--- config.mk ---
export PLATFORM = asap7
export DESIGN_NAME = adc_trigger_capture
export DESIGN_NICKNAME = d
export VERILOG_FILES = /design/src/rtl/adc_cap_pkg.sv /design/src/rtl/capture_ram.sv /design/src/rtl/adc_trigger_capture.sv
export SDC_FILE = /design/constraint.sdc
export NUM_CORES = 1
export LEC_CHECK = 0
export BUFFER_PORTS_ARGS = -buffer_cell BUFx2_ASAP7_75t_R
export CORE_MARGIN = 2
export CORE_UTILIZATION = 40
export CORNER = BC
export CTS_CLUSTER_DIAMETER = 10
export CTS_CLUSTER_SIZE = 25
export DETAILED_ROUTE_END_ITERATION = 10
export PLACE_DENSITY = 0.66
export SETUP_SLACK_MARGIN = 2.0
export SYNTH_ARGS = -nofsm -noshare
export SYNTH_HDL_FRONTEND = slang
export SYNTH_SLANG_ARGS = --single-unit
export TNS_END_PERCENT = 30
--- constraint.sdc ---
# times in ps, capacitances in fF
create_clock -name clk -period 280 [get_ports clk]
set_input_delay 0 -clock clk [delete_from_list [all_inputs] [get_ports clk]]
set_output_delay 0 -clock clk [all_outputs]
set_load 1 [all_outputs]
--- src/rtl/adc_cap_pkg.sv ---
// Shared types and constants for the ADC trigger/capture block.
// State encoding, default widths and address-width helper.
package adc_cap_pkg;

  typedef enum logic [1:0] {
    IDLE,
    ARMED,
    CAPTURE,
    SEND
  } state_t;

  localparam int         SAMPLE_W_DEF = 14;
  localparam int         DEPTH_DEF    = 64;
  localparam logic [7:0] HEADER_DEF   = 8'hA5;

  function automatic int addr_w(input int depth);
    return $clog2(depth);
  endfunction

endpackage

--- src/rtl/capture_ram.sv ---
// Simple dual-port sample buffer, one write and one registered read.
// No reset so the array maps onto block RAM.
module capture_ram
  import adc_cap_pkg::*;
#(
  parameter int W     = SAMPLE_W_DEF,
  parameter int DEPTH = DEPTH_DEF,
  parameter int AW    = addr_w(DEPTH)
) (
  input  logic          clk,
  input  logic          we,
  input  logic [AW-1:0] waddr,
  input  logic [W-1:0]  wdata,
  input  logic [AW-1:0] raddr,
  output logic [W-1:0]  rdata
);

  logic [W-1:0] mem [DEPTH];

  always_ff @(posedge clk) begin
    if (we) mem[waddr] <= wdata;
    rdata <= mem[raddr];
  end

endmodule

--- src/rtl/adc_trigger_capture.sv ---
// Threshold-triggered capture of delayed ADC samples, drained as a
// header-prefixed byte stream over valid/ready.
module adc_trigger_capture
  import adc_cap_pkg::*;
#(
  parameter int         SAMPLE_W = SAMPLE_W_DEF,
  parameter int         DEPTH    = DEPTH_DEF,
  parameter logic [7:0] HEADER   = HEADER_DEF
) (
  input  logic                clk,
  input  logic                rst_n,
  input  logic [SAMPLE_W-1:0] trig_in,
  input  logic [SAMPLE_W-1:0] sample_in,
  input  logic [SAMPLE_W-1:0] threshold,
  input  logic                arm,
  output logic [7:0]          tx_data,
  output logic                tx_valid,
  input  logic                tx_ready,
  output logic                busy,
  output logic                done
);

  localparam int AW = addr_w(DEPTH);
  localparam int IW = AW + 2;
  localparam logic [AW-1:0] WLAST = AW'(DEPTH - 1);
  localparam logic [IW-1:0] LAST  = IW'(2 * DEPTH + 1);

  state_t              state;
  logic [SAMPLE_W-1:0] thr_q;
  logic [SAMPLE_W-1:0] prev_q;
  logic [AW-1:0]       wr_cnt;
  logic [AW-1:0]       rd_addr;
  logic [IW-1:0]       idx;
  logic [7:0]          lo_q;
  logic [SAMPLE_W-1:0] rd_q;
  logic                crossing;
  logic                we;
  logic [AW-1:0]       waddr;
  logic                accept;

  assign crossing = (prev_q < thr_q) && (trig_in >= thr_q);
  assign we       = ((state == ARMED) && crossing) || (state == CAPTURE);
  assign waddr    = (state == CAPTURE) ? wr_cnt : '0;
  assign accept   = tx_valid && tx_ready;
  assign busy     = (state != IDLE);

  capture_ram #(
    .W     (SAMPLE_W),
    .DEPTH (DEPTH),
    .AW    (AW)
  ) u_ram (
    .clk   (clk),
    .we    (we),
    .waddr (waddr),
    .wdata (sample_in),
    .raddr (rd_addr),
    .rdata (rd_q)
  );

  // idx = next byte to load (0 header, odd hi, even lo); rd_q leads
  // by one sample, lo byte is parked in lo_q when the hi byte loads.
  always_ff @(posedge clk or negedge rst_n) begin
    if (!rst_n) begin
      state    <= IDLE;
      tx_data  <= '0;
      tx_valid <= 1'b0;
      done     <= 1'b0;
      thr_q    <= '0;
      prev_q   <= '0;
      wr_cnt   <= '0;
      rd_addr  <= '0;
      idx      <= '0;
      lo_q     <= '0;
    end else begin
      prev_q <= trig_in;
      done   <= 1'b0;
      unique case (state)
        IDLE: begin
          if (arm) begin
            thr_q <= threshold;
            state <= ARMED;
          end
        end
        ARMED: begin
          if (crossing) begin
            wr_cnt <= AW'(1);
            state  <= CAPTURE;
          end
        end
        CAPTURE: begin
          if (wr_cnt == WLAST) begin
            state    <= SEND;
            tx_data  <= HEADER;
            tx_valid <= 1'b1;
            idx      <= IW'(1);
          end else begin
            wr_cnt <= wr_cnt + 1'b1;
          end
        end
        SEND: begin
          if (done) begin
            state   <= IDLE;
            wr_cnt  <= '0;
            rd_addr <= '0;
            idx     <= '0;
          end else if (accept) begin
            if (idx == LAST) begin
              tx_valid <= 1'b0;
              done     <= 1'b1;
            end else if (idx[0]) begin
              tx_data <= 8'(rd_q >> 8);
              lo_q    <= rd_q[7:0];
              if (rd_addr != WLAST) rd_addr <= rd_addr + 1'b1;
              idx <= idx + 1'b1;
            end else begin
              tx_data <= lo_q;
              idx     <= idx + 1'b1;
            end
          end
        end
        default: state <= IDLE;
      endcase
    end
  end

endmodule

==> impl_metrics.env, run 1 <==
export IMPL_status="finished, violations left"
export IMPL_failed_checks="negative setup slack"
export IMPL_dr_first_iter_drc_count=1312
export IMPL_rsz0062_at_grt="true"
export IMPL_ys_warn_count=1
export IMPL_final_common_cell="AO21x1"
export IMPL_die_w_um=45.2
export IMPL_dr_wl_m3_um=8220
export IMPL_finalHoldViolCount=0
export IMPL_drt_first_pass_iters=4
export IMPL_intPower_mw=15.7
export IMPL_drive_gt1_frac=0.279
export IMPL_initial_core_util=0.405
export IMPL_power_density_nw_per_um2=32900
export IMPL_antenna_cells=0
export IMPL_swShare=0.352
export IMPL_crit_type="reg -> reg"
export IMPL_die_y_um=45.2
export IMPL_netlist_area_um2=679
export IMPL_hold_ws_ps=10.2
export IMPL_cts_sinks=978
export IMPL_worstPathMaxFanout=14
export IMPL_required_ps=355
export IMPL_nets=5600
export IMPL_setup_violations=8
export IMPL_worst_slack_ps=-3.26
export IMPL_layout_common_cells="1,502 x AO21x1, 910 x DFFHQNx1, 861 x NOR2x1, 559 x AND2x2, 376 x BUFx2"
export IMPL_yosysSeqAreaShare=0.429
export IMPL_wl_m2_um=6910
export IMPL_ir_worst_vdd_v=0.0100
export IMPL_min_period_ps=283
export IMPL_clk_latency_ps=83
export IMPL_seq_power_share=0.347
export IMPL_core_area_um2=1680
export IMPL_rows=151
export IMPL_grt_max_degree=47
export IMPL_power_leakage_nw=485
export IMPL_place_hpwl_um=10700
export IMPL_htreeDepth=2
export IMPL_synth_cell_type_count=45
export IMPL_grt_pass1_wl_um=25200
export IMPL_async_flop_share=0.0695
export IMPL_grt_use_total=0.0973
export IMPL_worstSetupStartpointType="register"
export IMPL_dp_slack_ps=2.35
export IMPL_worstHoldPathType="in -> reg"
export IMPL_fin_skew_ps=10.4
export IMPL_cts_buffers=48
export IMPL_num_fill_cells=7678
export IMPL_fmax_mhz=3530
export IMPL_grt_remaining_overflow=0
export IMPL_ios=57
export IMPL_gp_congestion=0.603
export IMPL_clock_path_buffers=3
export IMPL_wl_m4_um=1970
export IMPL_clkTransAtPathRegs_ps=16
export IMPL_end_kind="register"
export IMPL_slew_headroom=0.349
export IMPL_switching_power_mw=8.51
export IMPL_comb_power_share=0.503
export IMPL_drv_slew=0
export IMPL_setup_tns_ps=-15.5
export IMPL_drcViolationCount=0
export IMPL_synthCells=5305
export IMPL_areaGrowthSynthToFinish_pct=8.13
export IMPL_post_drt_wl_per_cell_um=2.93
export IMPL_ys_seq_elements=978
export IMPL_cts_root_buf="BUFx8"
export IMPL_power_clock_fraction=0.149
export IMPL_period_share=1.01
export IMPL_ant_nets=0
export IMPL_wl_um=17500
export IMPL_cts_tree="done"
export IMPL_avgSynthCellArea_um2=0.128
export IMPL_num_vias=48400
export IMPL_synth_main_ff_cell="DFFHQNx1"
export IMPL_arrival_ps=358
export IMPL_worst_pin_slew_ps=208
export IMPL_die_area_um2=2040
export IMPL_grt_pass1_vias=41100
export IMPL_port_buffers=56
export IMPL_routed_via_density=8.12
export IMPL_maxCapViolations=0
[power groups by stage]
stage	clock, mW	sequential, mW	combinational, mW
3_5_place_dp	0	8.58	11.5
4_1_cts	3.62	8.40	11.7
5_1_grt	3.75	8.46	12.6
2_1_floorplan	0	8.45	10.0
6_report	3.60	8.40	12.2
3_3_place_gp	0	8.58	11.5
[worst paths after layout]
kind	from	end	slack (ps)	depth (start not counted)
setup reg to reg	rd_addr[0]	u_ram.rdata[9]	-3	11
hold reg to reg	u_ram.rdata[1]	lo_q[1]	27	1
setup / recovery	rd_addr[0]	u_ram.rdata[9]	-3	11
min in group asynchronous	rst_n	wr_cnt[4]	12	7
hold / removal	sample_in[2]	u_ram.mem[27][2]	10	6
max in group asynchronous	rst_n	wr_cnt[3]	206	8
[timing repair]
item	in CTS	in global routing
endpoints found under the hold margin	674	0
cloned	0	12
gates resized for setup	3	66
pin swaps	0	6
endpoints found under the setup margin	4	31
hold buffers	309	0
setup buffers	0	25
[worst max-delay path, cell delays in order, from the launching register on]
cell and delay, ps:
DFFASRHQNx1 50, BUFx3 19, BUFx6f 15, INVx6 10
BUFx12f 14, BUFx6f 22, AOI21x1 8, AO21x1 15
AO221x1 21, OA211x2 30, OR3x1 27, OA31x2 22
[sequential cells by signal, indices dropped and copies added, names as in the netlist]
| signal | flops |
|---|---|
| idx | 8 |
| done | 1 |
| u_ram.rdata | 14 |
| wr_cnt | 6 |
| u_ram.mem | 896 |
| state | 2 |
| rd_addr | 6 |
| thr_q | 14 |
| prev_q | 14 |
| lo_q | 8 |
| tx_valid | 1 |
| tx_data | 8 |
[synth_stat cells (all sizes together) (5+ instances only)]
library cell | number | area [µm²]
AO21 | 1502 | 131
DFFHQN | 910 | 265
NOR2 | 861 | 75.3
AND2 | 561 | 49.1
BUF | 519 | 38.8
NAND2 | 148 | 12.9
OA211 | 130 | 15.2
INV | 118 | 5.18
AOI21 | 91 | 10.6
DFFASRHQN | 68 | 25.8
OA21 | 66 | 6.74
OR3 | 65 | 5.79
OAI21 | 46 | 5.37
AND3 | 34 | 2.97
AO221 | 32 | 4.67
OAI22 | 30 | 4.37
AO31 | 17 | 3.97
OR5 | 15 | 1.75
NAND3 | 14 | 2.25
OA31 | 14 | 3.06
OR2 | 13 | 1.22
AND4 | 9 | 0.948
XOR2 | 7 | 1.12
AO22 | 5 | 0.656
AOI22 | 5 | 0.729
MAJ | 5 | 0.656
OR4 | 5 | 0.525
[final cells by class]
cell class / count / area (µm²) / area share
multi-input combinational: 3689 / 344 / 0.468
inverter: 118 / 5.31 / 0.00723
tie: 68 / 2.97 / 0.00405
clock buffer: 65 / 16.7 / 0.0227
sequential: 978 / 291 / 0.397
timing repair buffer: 651 / 60.7 / 0.0827
clock inverter: 10 / 2.36 / 0.00322
tap: 378 / 11.0 / 0.0150
[kinds of logic (layout without fill, tap and decap cells)]
family | Yosys count | count (layout) | synth area share
AOI/OAI and AO/OA | 1948 | 1948 | 0.278
xor gates and xnor gates | 8 | 8 | 0.00189
adders and majority gates | 5 | 5 | 0.000967
buffers and inverters | 637 | 844 | 0.0647
DFF | 978 | 978 | 0.429
other | 1 | 68 | 0.0000645
and+or+nand+nor | 1728 | 1728 | 0.226
[routing by layer]
layer  vias up  share of wire  GRT usage
M2       26800           0.40      0.244
M6           4        0.00051   0.000298
M3        3110           0.47      0.192
M1       18200              -          -
M4         255           0.11     0.0216
M7           -        0.00063   0.000512
M5           8          0.020     0.0137
[through the flow]
step / cell area [µm²] / total power [mW] / util / std cells
2_1_floorplan: 682 / 18.5 / - / 5372
3_3_place_gp: 685 / 20.1 / 0.409 / 5536
3_5_place_dp: 685 / 20.1 / 0.409 / 5536
6_report: 734 / 24.2 / 0.438 / 5957
4_1_cts: 727 / 23.7 / 0.434 / 5920
5_1_grt: 734 / 24.8 / 0.438 / 5957
No activity file was read; power rests on OpenSTA's default activity.
==> run 2: changes to the inputs <==
- CORE_UTILIZATION: 40 -> 45
- PLACE_DENSITY: 0.66 -> 0.71
==> impl_metrics.env, run 2 (synthesized netlist as in run 1, its figures left out) <==
export IMPL_status="finished, violations left"
export IMPL_failed_checks="negative setup slack"
export IMPL_hold_ws_ps=6.56
export IMPL_setup_tns_ps=-1.01
export IMPL_drcViolationCount=0
export IMPL_arrival_ps=357
export IMPL_power_density_nw_per_um2=32600
export IMPL_largest_register="u_ram.mem"
export IMPL_wl_m4_um=2030
export IMPL_gp_congestion=0.578
export IMPL_wl_m2_um=6260
export IMPL_rsz0062_at_grt="false"
export IMPL_crit_top_cell="BUFx6f"
export IMPL_rows=143
export IMPL_stdcell_area_um2=728
export IMPL_regArea_um2=291
export IMPL_die_w_um=42.8
export IMPL_placed_area_um2=686
export IMPL_grt_remaining_overflow=0
export IMPL_cts_sinks=978
export IMPL_layout_common_cells="1,502 x AO21x1, 910 x DFFHQNx1, 861 x NOR2x1, 561 x AND2x2, 382 x BUFx2"
export IMPL_worst_pin_slew_ps=198
export IMPL_crit_type="reg -> reg"
export IMPL_num_vias=47600
export IMPL_numPlacedInstances=5516
export IMPL_ant_nets=0
export IMPL_worst_slack_ps=-1.01
export IMPL_fmax_mhz=3560
export IMPL_min_period_ps=281
export IMPL_power_leakage_nw=480
export IMPL_finalPower_mw=23.7
export IMPL_core_area_um2=1500
export IMPL_die_y_um=42.8
export IMPL_drt_first_pass_iters=4
export IMPL_worstPathMaxFanout=49
export IMPL_setup_violations=1
export IMPL_initial_core_util=0.453
export IMPL_grt_max_degree=66
export IMPL_stdcell_count=5907
export IMPL_dr_wl_m3_um=7510
export IMPL_slowest_delay_ps=47
export IMPL_nets=5568
export IMPL_end_kind="register"
export IMPL_r2r_slack_ps=-1
export IMPL_period_share=1.00
export IMPL_grt_use_total=0.101
export IMPL_cts_root_buf="BUFx8"
export IMPL_antenna_cells=0
export IMPL_place_hpwl_um=10100
export IMPL_ios=57
export IMPL_clock_path_buffers=3
export IMPL_finalHoldViolCount=0
export IMPL_worstHoldPathType="in -> reg"
export IMPL_routed_via_density=8.05
export IMPL_worstSetupStartpointType="register"
export IMPL_num_fill_cells=6970
export IMPL_multiInputGateArea_um2=344
export IMPL_htreeDepth=2
export IMPL_final_common_cell="AO21x1"
export IMPL_dr_max_layer_used="M6"
export IMPL_required_ps=356
export IMPL_port_buffers=56
export IMPL_die_area_um2=1830
export IMPL_grt_pass1_vias=41000
export IMPL_maxCapViolations=0
export IMPL_wl_um=16100
export IMPL_areaGrowthSynthToFinish_pct=7.23
export IMPL_fin_skew_ps=12.4
export IMPL_post_drt_wl_per_cell_um=2.72
export IMPL_clkTransAtPathRegs_ps=16
export IMPL_path_cells="BUFx6f > INVx3 > BUFx6f > AOI21x1 > AO21x1 > AO221x1 > OA211x2 > OR3x1 > OA31x2"
export IMPL_grt_pass1_wl_um=24000
export IMPL_drive_gt1_frac=0.275
export IMPL_cts_tree="done"
export IMPL_cpMaxStageDelayCell="DFFASRHQNx1"
export IMPL_largest_register_ff_count=896
export IMPL_drv_slew=0
export IMPL_ir_worst_vdd_v=0.0103
export IMPL_clk_latency_ps=84
export IMPL_slew_headroom=0.381
export IMPL_cts_buffers=47
export IMPL_dr_first_iter_drc_count=1253
==> run 2: changes by cell type in the layout (fill, tap and decap cells not counted), sizes merged <==
cell | previous run | this run
BUF | 716 | 686
CKINVDC | 5 | 3
INV | 123 | 125
==> run 2: layout make-up <==
type,instances,area share
Timing Repair Buffer,620,0.0762
Clock buffer,66,0.0236
Inverter,118,0.00723
Sequential cell,978,0.400
Clock inverter,10,0.00240
Tie cell,68,0.00409
Multi-Input combinational cell,3689,0.472
Tap cell,358,0.0143
==> run 2: power breakdown <==
group | switching [mW] | internal, mW | total, mW
Combinational | 5.49 | 6.25 | 11.7
Clock | 1.86 | 1.75 | 3.61
Sequential | 0.893 | 7.49 | 8.38
==> run 2: final timing paths <==
| check | from | end | depth (start not counted) |
|---|---|---|---|
| max in group asynchronous | rst_n | wr_cnt[4] | 9 |
| setup / recovery | rd_addr[0] | u_ram.rdata[2] | 9 |
| hold reg to reg | u_ram.rdata[2] | lo_q[2] | 1 |
| hold / removal | sample_in[2] | u_ram.mem[15][2] | 3 |
| min in group asynchronous | rst_n | rd_addr[4] | 8 |
| setup reg to reg | rd_addr[0] | u_ram.rdata[2] | 9 |
==> run 2: metrics by stage <==
step	utilization	setup slack [ps]
floorplan	-	22.6
detailed placement	0.458	12.3
CTS	0.486	8.58
global route	0.486	3.91
global placement	0.458	14.5
finish	0.486	-1.01
==> run 2: worst max-delay path, delay by kind of cell (launching register included) <==
kind            cells  cell delay (ps)
compound gates      5              108
buf+inv             3               64
flops               1               47
simple gates        1               21
==> run 2: routing by layer <==
metal | track usage | vias up
M1 | - | 18100
M2 | 0.257 | 26200
M3 | 0.199 | 3108
M4 | 0.0232 | 198
M5 | 0.0135 | 4
M6 | 0 | 0
M7 | 0 | -
==> run 2: repair_timing <==
action | 4_1_cts | 5_1_grt
gates resized for setup | 0 | 3
endpoints found under the hold margin | 684 | 0
hold buffers | 315 | 0
endpoints found under the setup margin | 0 | 2
setup buffers | 0 | 0
